**src/rtl/pipe_stage_reg.sv**
```systemverilog
// rtl/pipe_stage_reg.sv - WIDTH-generic ready/valid pipeline-stage register with 2-entry skid buffer
// Optional feature macro: PIPE_STAGE_BUBBLE_ZERO_EN (reload RESET_VAL whenever the stage empties)
module pipe_stage_reg #(
  parameter int unsigned      WIDTH     = 32,
  parameter logic [WIDTH-1:0] RESET_VAL = '0
) (
  input  logic             clock,
  input  logic             clear_n,
  input  logic             flush,
  input  logic             in_valid,
  output logic             in_ready,
  input  logic [WIDTH-1:0] in_data,
  output logic             out_valid,
  input  logic             out_ready,
  output logic [WIDTH-1:0] out_data,
  output logic [1:0]       occupancy
);

  typedef enum logic [1:0] {
    EMPTY = 2'd0,
    ONE   = 2'd1,
    FULL  = 2'd2
  } state_t;

  state_t           state_q, state_d;
  logic [WIDTH-1:0] main_q, skid_q;
  logic             ready_q;
  logic             push, pop;
  logic             load_main, load_skid, main_from_skid;
  logic [WIDTH-1:0] main_d;

  // ready_q keeps the stage closed for the first edge after reset release
  always_ff @(posedge clock or negedge clear_n) begin
    if (!clear_n) begin
      ready_q <= 1'b0;
    end else begin
      ready_q <= 1'b1;
    end
  end

  assign in_ready  = ready_q & (state_q != FULL) & ~flush;
  assign out_valid = (state_q != EMPTY);
  assign occupancy = state_q;
  assign out_data  = main_q;
  assign push      = in_valid & in_ready;
  assign pop       = out_valid & out_ready;

  always_comb begin
    state_d        = state_q;
    load_main      = 1'b0;
    load_skid      = 1'b0;
    main_from_skid = 1'b0;
    if (flush) begin
      state_d = EMPTY;
    end else begin
      case (state_q)
        EMPTY: begin
          if (push) begin
            state_d   = ONE;
            load_main = 1'b1;
          end
        end
        ONE: begin
          if (push && !pop) begin
            state_d   = FULL;
            load_skid = 1'b1;
          end else if (push && pop) begin
            load_main = 1'b1;
          end else if (pop) begin
            state_d = EMPTY;
          end
        end
        FULL: begin
          if (pop) begin
            state_d        = ONE;
            load_main      = 1'b1;
            main_from_skid = 1'b1;
          end
        end
        default: state_d = EMPTY;
      endcase
    end
  end

  assign main_d = main_from_skid ? skid_q : in_data;

  always_ff @(posedge clock or negedge clear_n) begin
    if (!clear_n) begin
      state_q <= EMPTY;
      main_q  <= RESET_VAL;
      skid_q  <= RESET_VAL;
    end else begin
      state_q <= state_d;
`ifdef PIPE_STAGE_BUBBLE_ZERO_EN
      // bubbles carry RESET_VAL so downstream sees a NOP while out_valid is low
      if (state_d == EMPTY) begin
        main_q <= RESET_VAL;
        skid_q <= RESET_VAL;
      end else begin
        if (load_main) main_q <= main_d;
        if (load_skid) skid_q <= in_data;
      end
`else
      if (load_main) main_q <= main_d;
      if (load_skid) skid_q <= in_data;
`endif
    end
  end

endmodule

```
**config.mk**
```make
export PLATFORM = asap7
export DESIGN_NAME = pipe_stage_reg
export DESIGN_NICKNAME = d
export VERILOG_FILES = /design/src/rtl/pipe_stage_reg.sv
export SDC_FILE = /design/constraint.sdc
export NUM_CORES = 1
export LEC_CHECK = 0
export BUFFER_PORTS_ARGS = -buffer_cell BUFx3_ASAP7_75t_R
export CAP_MARGIN = 10
export CORE_ASPECT_RATIO = 0.75
export CORE_MARGIN = 2.5
export CORE_UTILIZATION = 35
export CORNER = BC
export CTS_CLUSTER_SIZE = 28
export DETAILED_ROUTE_END_ITERATION = 7
export GPL_TIMING_DRIVEN = 0
export SYNTH_ARGS = -nofsm -noshare
export SYNTH_HDL_FRONTEND = slang
export SYNTH_SLANG_ARGS = --single-unit
```
**constraint.sdc**
```tcl
# times in ps, capacitances in fF
create_clock -name clock -period 170 [get_ports clock]
set_input_delay 8.5 -clock clock [delete_from_list [all_inputs] [get_ports clock]]
set_output_delay 8.5 -clock clock [all_outputs]
set_load 5 [all_outputs]
```
==> flow_metrics.py, run 1 <==
metrics = {
    "placed_design": {
        "dp.final_hpwl_um": 932,
        "portBuffers": 71,
        "dpl_cell_area_um2": 63.3,
        "gp_congestion": 0.553,
        "pre_cts_slack_ps": -22.0,
    },
    "setup_path": {
        "end_kind": "flop",
        "critPathMaxStageDelay_ps": 49,
        "crit_fanout": 10,
        "rr_startpoint": "occupancy[0]$_DFFE_PN0P_",
        "worstPathArrival_ps": 212,
        "slowest_stage": "DFFASRHQNx1",
        "timing.rr.end": "skid_q[30]$_DFFE_PN0P_",
        "crit_path_frequent_cell": "BUFx6f",
        "rrSetupSlack_ps": -9,
        "reg2reg_depth": 6,
        "path_cells": "BUFx6f > NOR2x2 > AND5x2 > BUFx6f > BUFx12f > AO21x1",
        "worstSetupPathType": "reg -> reg",
        "start_kind": "flop",
        "required_ps": 203,
    },
    "layout": {
        "synthToLayoutAreaGrowth_pct": 48.8,
        "utilization_pct": 53.5,
        "layout_commonest_cell": "BUFx2",
        "drive_above_1_share_pct": 45.0,
        "final_nets": 681,
        "final_cell_mix": "BUFx2 (115), BUFx3 (78), TIEHIx1 (68)",
        "nFillCells": 757,
        "diodes": 0,
        "design_area_um2": 76.8,
    },
    "sta": {
        "timing.final.ws_setup_ps": -8.68,
        "rsz0062_at_grt": "true",
        "hold_ws_ps": 5.68,
        "hold_viol_final": 0,
        "finalCritPeriodShare_pct": 105,
        "max_slew_margin_pct": 31.6,
        "setup_viol": 65,
        "slew_viol_final": 0,
        "worstMarginPinSlew_ps": 219,
        "clock_skew_ps": 3.17,
        "max_clock_freq_mhz": 5600,
        "period_needed_ps": 179,
    },
    "min_path": {
        "hold_path_depth": 4,
        "min_path_type": "in -> reg",
        "min_from": "out_ready",
        "min_to": "out_data[4]$_DFFE_PN0P_",
    },
    "logic_synthesis": {
        "synthCells": 379,
        "yosysUniqueCellTypes": 22,
        "synth_warnings": 1,
        "netlist_area_um2": 51.6,
        "synth_area_leaders": "DFFASRHQNx1 (49%), AO21x1 (11%), AND5x1 (7.2%)",
        "synth_seq_cells": 67,
        "synth_top_area_share_pct": 49.2,
        "syn-mean-instance-area_um2": 0.136,
        "ys_seq_area_share_pct": 49.2,
        "yosys.area.top_type": "DFFASRHQNx1",
    },
    "power": {
        "p_leak_nw": 44.5,
        "vdd_drop_max_mv": 7.49,
        "power_mw": 2.01,
        "p_per_area_nw_per_um2": 26200,
    },
    "global_routing": {
        "grt_pass1_wl_um": 2170,
        "grt_use_m2_pct": 12.7,
        "busiest_layer": "M2",
        "use_m4_pct": 2.52,
        "grt_max_degree": 68,
        "grt_usage_pct": 5.69,
        "grt_pass1_vias": 4105,
        "grt_use_m3_pct": 10.6,
        "overflow": 0,
    },
    "floorplan": {
        "placement_rows": 38,
        "io_pins": 73,
        "core_um2": 143,
        "initial_utilization_pct": 36.0,
        "die_h_um": 15.5,
        "die_area_um2": 295,
        "die_w_um": 19.0,
    },
    "clock_network": {
        "cts_tree": "built",
        "cts_root_buf": "BUFx4",
        "clk_path_buf_depth": 2,
        "cts-buffers-inserted": 9,
        "clock-sinks": 67,
        "cts.clk_slew.worst_paths_ps": 17,
        "htreeDepth": 3,
        "clock_latency_ps": 48,
    },
    "run": {
        "maxCapViolCount": 0,
    },
    "outcome": {
        "status": "finished, violations left",
        "violations": "setup timing",
    },
    "drt": {
        "drtIter0Drc": 39,
        "antenna_left": 0,
        "wl_um": 1390,
        "first_pass_iters": 4,
        "num_vias": 4501,
        "wl_per_cell_um": 1.92,
        "drt-vias-per-instance": 6.21,
        "remaining_drc_errors": 0,
    },
}
==> worst max path at each step <==
| stage | slack [ps] | from | end |
|---|---|---|---|
| 6_report | -9 | occupancy[0]$_DFFE_PN0P_ | skid_q[30]$_DFFE_PN0P_ |
| 5_1_grt | -13 | occupancy[0]$_DFFE_PN0P_ | skid_q[0]$_DFFE_PN0P_ |
| 4_1_cts | -5 | occupancy[0]$_DFFE_PN0P_ | skid_q[17]$_DFFE_PN0P_ |
| 3_5_place_dp | -22 | occupancy[1]$_DFFE_PN0P_ | out_data[9]$_DFFE_PN0P_ |
| 3_3_place_gp | -21 | occupancy[1]$_DFFE_PN0P_ | out_data[9]$_DFFE_PN0P_ |
| 2_1_floorplan | -7 | occupancy[1]$_DFFE_PN0P_ | out_data[0]$_DFFE_PN0P_ |
==> report_power, final <==
part	switching (mW)	leakage, nW	internal, mW	total [mW]
clock network	0.219	1.74	0.297	0.516
registers	0.0797	8.23	0.720	0.800
logic	0.333	34.6	0.365	0.698
total	0.632	44.5	1.38	2.01
==> registers in the layout, indices dropped and copies added (netlist names) <==
signal	flops
out_data	32
skid_q	32
occupancy	2
ready_q	1
==> metal layers <==
metal,vias to the layer above,wire [µm]
M1,1741,-
M2,2402,545
M3,292,644
M4,66,137
M5,0,66
M6,0,0
M7,-,0
==> cell usage after synthesis <==
| cell type | instances |
|---|---|
| AND5x1 | 32 |
| BUFx6f | 5 |
| AND5x2 | 2 |
| BUFx3 | 6 |
| NAND2x1 | 1 |
| INVx2 | 2 |
| BUFx2 | 22 |
| INVx1 | 67 |
| NOR2x1 | 32 |
| OA21x2 | 32 |
| NOR2x2 | 2 |
| OR4x1 | 1 |
| OR2x2 | 1 |
| INVx3 | 1 |
| AO21x1 | 67 |
| AOI21x1 | 1 |
| OR3x1 | 34 |
| DFFASRHQNx1 | 67 |
| OA211x2 | 1 |
| AND4x1 | 1 |
| AND3x1 | 1 |
| TIEHIx1 | 1 |
==> worst max-delay path, delay by kind of cell (launching register included) <==
| kind | cells | cell delay [ps] |
|---|---|---|
| flops | 1 | 49 |
| compound gates | 1 | 15 |
| simple gates | 2 | 41 |
| buf+inv | 3 | 55 |
==> logic make-up (layout without fill, tap and decap cells) <==
group	count (synthesis)	in the layout	synth area share, %
other	1	68	0.0847
buffers and inverters	103	306	11.6
and+or+nand+nor	107	107	21.0
AOI/OAI and AO/OA	101	101	18.1
DFF	67	67	49.2
==> per-stage QoR <==
| step | instances | setup TNS, ps |
|---|---|---|
| finish | 725 | -314 |
| floorplan | 446 | -206 |
| detailed placement | 593 | -772 |
| CTS | 719 | -200 |
| global placement | 593 | -747 |
| global route | 725 | -665 |
==> cell type report <==
type | count | area (µm²) | area share (%)
Sequential cell | 67 | 25.4 | 33.1
Multi-Input combinational cell | 208 | 21.0 | 27.3
Timing Repair Buffer | 189 | 15.6 | 20.3
Buffer | 31 | 4.49 | 5.84
Inverter | 70 | 3.12 | 4.06
Tie cell | 68 | 2.97 | 3.87
Tap cell | 76 | 2.22 | 2.88
Clock buffer | 14 | 1.92 | 2.50
Clock inverter | 2 | 0.146 | 0.190
==> what timing repair did <==
action                                  4_1_cts  5_1_grt
setup buffers                                 7        0
resized for setup                            33       29
pin swaps                                     4        6
endpoints found under the setup margin       68       68
hold endpoints to repair                    133       11
hold buffers                                103        2
cloned                                        2        4
No activity file was read; power rests on OpenSTA's default activity.
==> run 2, diff against run 1 <==
--- a/config.mk
+++ b/config.mk
@@ -5,6 +5,7 @@
 export SDC_FILE = /design/constraint.sdc
 export NUM_CORES = 1
 export LEC_CHECK = 0
+export ABC_AREA = 1
 export BUFFER_PORTS_ARGS = -buffer_cell BUFx3_ASAP7_75t_R
 export CAP_MARGIN = 10
 export CORE_ASPECT_RATIO = 0.75
==> run 2 against run 1 <==
  * The run ends with hold timing, setup timing unresolved
  * Hold slack lost 6.3 ps
  * First-iteration DRC count grew to 2.6 times the previous value
  * Clock skew grew 0.34 ps
  * Critical path depth grew 4
  * Largest power group is now combinational logic
==> flow_metrics.py, run 2 <==
metrics = {
    "clock_network": {
        "cts.clk_slew.worst_paths_ps": 17,
        "cts-buffers-inserted": 9,
        "htreeDepth": 3,
        "clock-sinks": 67,
        "cts_tree": "built",
        "cts_root_buf": "BUFx4",
        "clk_path_buf_depth": 2,
        "clock_latency_ps": 48,
    },
    "layout": {
        "nFillCells": 950,
        "synthToLayoutAreaGrowth_pct": 46.6,
        "diodes": 0,
        "final_nets": 802,
        "ff_latch_area_um2": 25.4,
        "multi_input_area_um2": 33.4,
        "final_cell_mix": "BUFx2 (109), NAND2x1 (109), INVx1 (100)",
        "drive_above_1_share_pct": 41.2,
    },
    "run": {
        "maxCapViolCount": 0,
    },
    "logic_synthesis": {
        "synth_seq_cells": 67,
        "synth_flop_cell": "DFFASRHQNx1",
        "synthCells": 484,
        "ys_seq_area_share_pct": 40.4,
        "netlist_area_um2": 62.9,
        "syn-mean-instance-area_um2": 0.130,
        "synthArstFlopShare_pct": 100,
        "synth_top_area_share_pct": 40.4,
        "yosysMostFrequentCell": "NAND2x1",
        "synth_warnings": 1,
        "synth_area_leaders": "DFFASRHQNx1 (40%), NAND2x1 (23%), OAI21x1 (13%)",
        "yosys.area.top_type": "DFFASRHQNx1",
        "yosysUniqueCellTypes": 19,
        "synth.top_cells.by_count": "NAND2x1 (167), INVx1 (100), OAI21x1 (69), DFFASRHQNx1 (67), NAND3x1 (34)",
    },
    "setup_path": {
        "worstPathArrival_ps": 226,
        "start_kind": "flop",
        "timing.rr.end": "out_data[17]$_DFFE_PN0P_",
        "path_delay_family": "buffers and inverters",
        "path_buf_inv": 4,
        "rr_startpoint": "occupancy[0]$_DFFE_PN0P_",
        "end_kind": "flop",
        "slowest_stage": "DFFASRHQNx1",
        "reg2reg_depth": 10,
        "critPathMaxStageDelay_ps": 44,
        "crit_fanout": 6,
        "rrSetupSlack_ps": -23,
        "worstSetupPathType": "reg -> reg",
        "required_ps": 203,
        "path_cells": "BUFx6f > INVx6 > NOR2x2 > NAND2x2 > NOR2x1 > AOI21x1 > BUFx3 > BUFx6f > NAND2x1 > NAND2x1",
    },
    "drt": {
        "wl_m2_um": 593,
        "drtIter0Drc": 100,
        "m3_length_um": 706,
        "wl_m4_um": 123,
        "remaining_drc_errors": 0,
        "antenna_left": 0,
        "wl_um": 1480,
        "num_vias": 4705,
        "drt-vias-per-instance": 5.51,
        "first_pass_iters": 3,
        "wl_per_cell_um": 1.73,
    },
    "sta": {
        "rsz0062_at_grt": "true",
        "timing.final.ws_setup_ps": -23.4,
        "slew_viol_final": 0,
        "max_clock_freq_mhz": 5170,
        "period_needed_ps": 193,
        "worstMarginPinSlew_ps": 168,
        "clock_skew_ps": 3.51,
        "hold_ws_ps": -0.634,
        "max_slew_margin_pct": 47.6,
        "finalCritPeriodShare_pct": 114,
        "setup_viol": 66,
        "hold_viol_final": 1,
    },
    "global_routing": {
        "grt_usage_pct": 5.46,
        "grt_pass1_wl_um": 2370,
        "overflow": 0,
        "grt_max_degree": 68,
        "grt_pass1_vias": 4659,
    },
    "floorplan": {
        "die_h_um": 16.6,
        "io_pins": 73,
        "core_um2": 175,
        "initial_utilization_pct": 36.0,
        "die_area_um2": 340,
        "placement_rows": 42,
        "die_w_um": 20.5,
    },
    "placed_design": {
        "dp.final_hpwl_um": 1020,
        "gp_congestion": 0.516,
        "portBuffers": 71,
    },
    "power": {
        "p_leak_nw": 58.1,
        "p_per_area_nw_per_um2": 23200,
        "power_mw": 2.14,
        "vdd_drop_max_mv": 8.18,
    },
    "min_path": {
        "min_path_type": "in -> async",
    },
    "outcome": {
        "status": "finished, violations left",
        "violations": "hold timing, setup timing",
    },
}
## run 2: changes by cell type after synthesis, sizes merged, moves of 5 or more
cell   previous run  this run
NAND2             1       170
AO21             67         0
AND5             34         0
INV              70       103
OA21             32         0
NAND3             0        34
BUF              33        28
NOR2             34         9
OR3              34         0
OAI21             0        69
## run 2: worst max-delay path by stage
| stage | slack (ps) | endpoint | cells past startpoint | startpoint |
|---|---|---|---|---|
| 6_report | -23 | out_data[17]$_DFFE_PN0P_ | 10 | occupancy[0]$_DFFE_PN0P_ |
| 5_1_grt | -29 | out_data[25]$_DFFE_PN0P_ | 10 | occupancy[0]$_DFFE_PN0P_ |
| 4_1_cts | -20 | out_data[17]$_DFFE_PN0P_ | 10 | occupancy[0]$_DFFE_PN0P_ |
| 3_5_place_dp | -31 | out_data[17]$_DFFE_PN0P_ | 9 | occupancy[0]$_DFFE_PN0P_ |
| 3_3_place_gp | -30 | out_data[16]$_DFFE_PN0P_ | 9 | occupancy[0]$_DFFE_PN0P_ |
| 2_1_floorplan | -17 | out_data[0]$_DFFE_PN0P_ | 9 | occupancy[0]$_DFFE_PN0P_ |
## run 2: layout make-up
cell class	instances	share of cell area, %
timing repair buffer	205	19.9
multi-input combinational	285	36.3
tie	68	3.22
inverter	103	5.09
buffer	26	3.46
clock inverter	5	0.458
tap	84	2.66
sequential	67	27.5
clock buffer	11	1.38
## run 2: what timing repair did
action                                  CTS  global route
gates resized for setup                  58            42
hold buffers                            100             0
setup buffers                            19             9
pin swaps                                23            24
endpoints found under the hold margin   129             0
endpoints found under the setup margin   66            68
gates cloned                              8             1
## run 2: cell families after synthesis
kind of cell | synth area share (%)
AND/OR/NAND/NOR | 34.3
buffers and inverters | 12.1
AO/OA/AOI/OAI | 13.2
flip-flops | 40.4
other | 0.0695
## run 2: power breakdown
| part | switching, mW | internal (mW) | leakage, nW |
|---|---|---|---|
| logic | 0.593 | 0.388 | 49.4 |
| clock network | 0.234 | 0.197 | 1.30 |
| registers | 0.0423 | 0.682 | 7.40 |
| total | 0.869 | 1.27 | 58.1 |
## run 2: metal layers
metal / part of all wire [%] / GRT usage [%]
M4: 8.3 / 2.42
M6: 0 / 0
M5: 3.9 / 1.66
M7: 0 / 0
M2: 40 / 12.2
M3: 48 / 10.4
## run 2: through the flow
| step | std cells | instance area [µm²] | setup slack (ps) | setup TNS, ps | utilization (%) |
|---|---|---|---|---|---|
| after global routing | 854 | 92.2 | -29.3 | -1488 | 52.9 |
| final | 854 | 92.2 | -23.4 | -1058 | 52.9 |
| after global placement | 706 | 75.9 | -30.1 | -1381 | 43.5 |
| after detailed placement | 706 | 75.9 | -31.3 | -1510 | 43.5 |
| after floorplan | 551 | 67.3 | -16.5 | -781 | - |
| after CTS | 848 | 89.7 | -20.5 | -948 | 51.4 |
==> run 3, diff against run 2 <==
--- a/config.mk
+++ b/config.mk
@@ -15,6 +15,7 @@
 export CTS_CLUSTER_SIZE = 28
 export DETAILED_ROUTE_END_ITERATION = 7
 export GPL_TIMING_DRIVEN = 0
+export SKIP_CTS_REPAIR_TIMING = 1
 export SYNTH_ARGS = -nofsm -noshare
 export SYNTH_HDL_FRONTEND = slang
 export SYNTH_SLANG_ARGS = --single-unit
==> run 3 against run 2 <==
  * Largest power group unchanged
  * Setup slack better by 2.7 ps
  * Sequential share of layout area up 0.89 points
  * Clock-buffer cell count unchanged
  * Critical endpoint is now out_data[18]$_DFFE_PN0P_
  * The run still ends with hold timing, setup timing unresolved
==> flow_metrics.py, run 3 (synthesis gave the netlist of run 2 again) <==
metrics = {
    "outcome": {
        "status": "finished, violations left",
        "violations": "hold timing, setup timing",
    },
    "drt": {
        "drt-vias-per-instance": 5.50,
        "remaining_drc_errors": 0,
        "drtIter0Drc": 77,
        "first_pass_iters": 3,
        "wl_um": 1460,
        "num_vias": 4658,
        "wl_per_cell_um": 1.72,
        "antenna_left": 0,
    },
    "min_path": {
        "min_path_type": "in -> async",
    },
    "clock_network": {
        "clock-sinks": 67,
        "cts_root_buf": "BUFx4",
        "htreeDepth": 3,
        "clock_latency_ps": 48,
        "clk_path_buf_depth": 2,
        "cts.clk_slew.worst_paths_ps": 17,
        "cts_tree": "built",
        "cts-buffers-inserted": 9,
    },
    "sta": {
        "timing.final.ws_setup_ps": -20.7,
        "hold_ws_ps": -3.96,
        "hold_viol_final": 3,
        "finalCritPeriodShare_pct": 112,
        "finalSetupTns_ps": -1125,
        "rsz0062_at_grt": "true",
        "clock_skew_ps": 3.27,
        "slew_viol_final": 0,
        "max_clock_freq_mhz": 5240,
        "worstMarginPinSlew_ps": 176,
        "setup_viol": 66,
        "period_needed_ps": 191,
        "max_slew_margin_pct": 44.9,
    },
    "setup_path": {
        "path_delay_family": "buffers and inverters",
        "path_cells": "BUFx6f > INVx6 > NOR2x2 > NAND2x2 > NOR2x1 > AOI21x1 > BUFx6f > BUFx12f > NAND2x1 > NAND2x1",
        "path_buf_inv": 4,
        "worstSetupPathType": "reg -> reg",
        "slowest_stage": "DFFASRHQNx1",
        "start_kind": "flop",
        "critPathMaxStageDelay_ps": 44,
        "end_kind": "flop",
        "required_ps": 203,
        "crit_fanout": 8,
        "worstPathArrival_ps": 224,
    },
    "floorplan": {
        "die_h_um": 16.6,
        "die_area_um2": 340,
        "io_pins": 73,
        "placement_rows": 42,
        "die_w_um": 20.5,
        "initial_utilization_pct": 36.0,
        "core_um2": 175,
    },
    "layout": {
        "utilization_pct": 51.2,
        "layout_commonest_cell": "NAND2x1",
        "final_nets": 795,
        "finalNonFillerCells": 847,
        "drive_above_1_share_pct": 36.8,
        "final_cell_mix": "NAND2x1 (137), BUFx2 (109), INVx1 (100)",
        "synthToLayoutAreaGrowth_pct": 42.0,
        "diodes": 0,
    },
    "placed_design": {
        "dp.final_hpwl_um": 1020,
        "gp_congestion": 0.516,
        "dpl.cell_count": 706,
        "portBuffers": 71,
    },
    "global_routing": {
        "grt_use_m3_pct": 8.57,
        "grt_max_degree": 68,
        "grt_usage_pct": 4.94,
        "busiest_layer": "M2",
        "grt_use_m2_pct": 10.8,
        "grt_pass1_wl_um": 2120,
        "grt_pass1_vias": 3966,
        "overflow": 0,
        "use_m4_pct": 2.90,
    },
    "run": {
        "maxCapViolCount": 0,
    },
    "power": {
        "p_per_area_nw_per_um2": 23300,
        "vdd_drop_max_mv": 8.28,
        "p_leak_nw": 53.5,
    },
}
-- run 3: stage by stage --
| stage | setup WS [ps] | power (mW) | area (µm²) |
|---|---|---|---|
| after floorplan | -16.5 | 1.37 | 67.3 |
| after global placement | -30.1 | 1.58 | 75.9 |
| after detailed placement | -31.3 | 1.59 | 75.9 |
| after CTS | -34.8 | 2.02 | 77.6 |
| after global routing | -28.1 | 2.17 | 89.4 |
| final | -20.7 | 2.08 | 89.4 |
-- run 3: final cells by class --
| class | count | area [µm²] |
|---|---|---|
| inverter | 103 | 4.69 |
| fill | 976 | 85.2 |
| clock buffer | 11 | 1.27 |
| clock inverter | 5 | 0.423 |
| sequential | 67 | 25.4 |
| buffer | 26 | 3.37 |
| multi-input combinational | 285 | 31.8 |
| tap | 84 | 2.45 |
| timing repair buffer | 198 | 17.0 |
| tie | 68 | 2.97 |
-- run 3: worst register-to-register path: cells and delay by family (launching register included) --
kind | cells | stage delay [ps]
AO/OA/AOI/OAI | 1 | 13
AND/OR/NAND/NOR | 5 | 56
flip-flops | 1 | 44
buffers and inverters | 4 | 64
-- run 3: path summary, 6_finish.rpt --
check / startpoint / end / slack (ps) / cells after the start
setup / recovery: occupancy[0]$_DFFE_PN0P_ / out_data[18]$_DFFE_PN0P_ / -21 / 10
hold / removal: clear_n / ready_q$_DFF_PN0_ / -4 / 2
setup reg to reg: occupancy[0]$_DFFE_PN0P_ / out_data[18]$_DFFE_PN0P_ / -21 / 10
hold reg to reg: out_data[17]$_DFFE_PN0P_ / out_data[17]$_DFFE_PN0P_ / 48 / 3
max in group asynchronous: clear_n / out_data[22]$_DFFE_PN0P_ / 134 / 2
min in group clock: out_ready / out_data[3]$_DFFE_PN0P_ / 4 / 5
-- run 3: report_power, final --
group          internal [mW]  total, mW  switching (mW)
Clock                  0.197      0.432           0.236
Sequential             0.682      0.724          0.0423
Combinational          0.364      0.928           0.564
-- run 3: per-layer routing --
metal  routed length, µm  vias to the layer above  part of all wire [%]
M1                     -                     1909                     -
M2                   594                     2538                    41
M4                   125                       51                   8.6
M7                     0                        -                     0
M3                   679                      160                    46
M6                     0                        0                     0
M5                    61                        0                   4.2
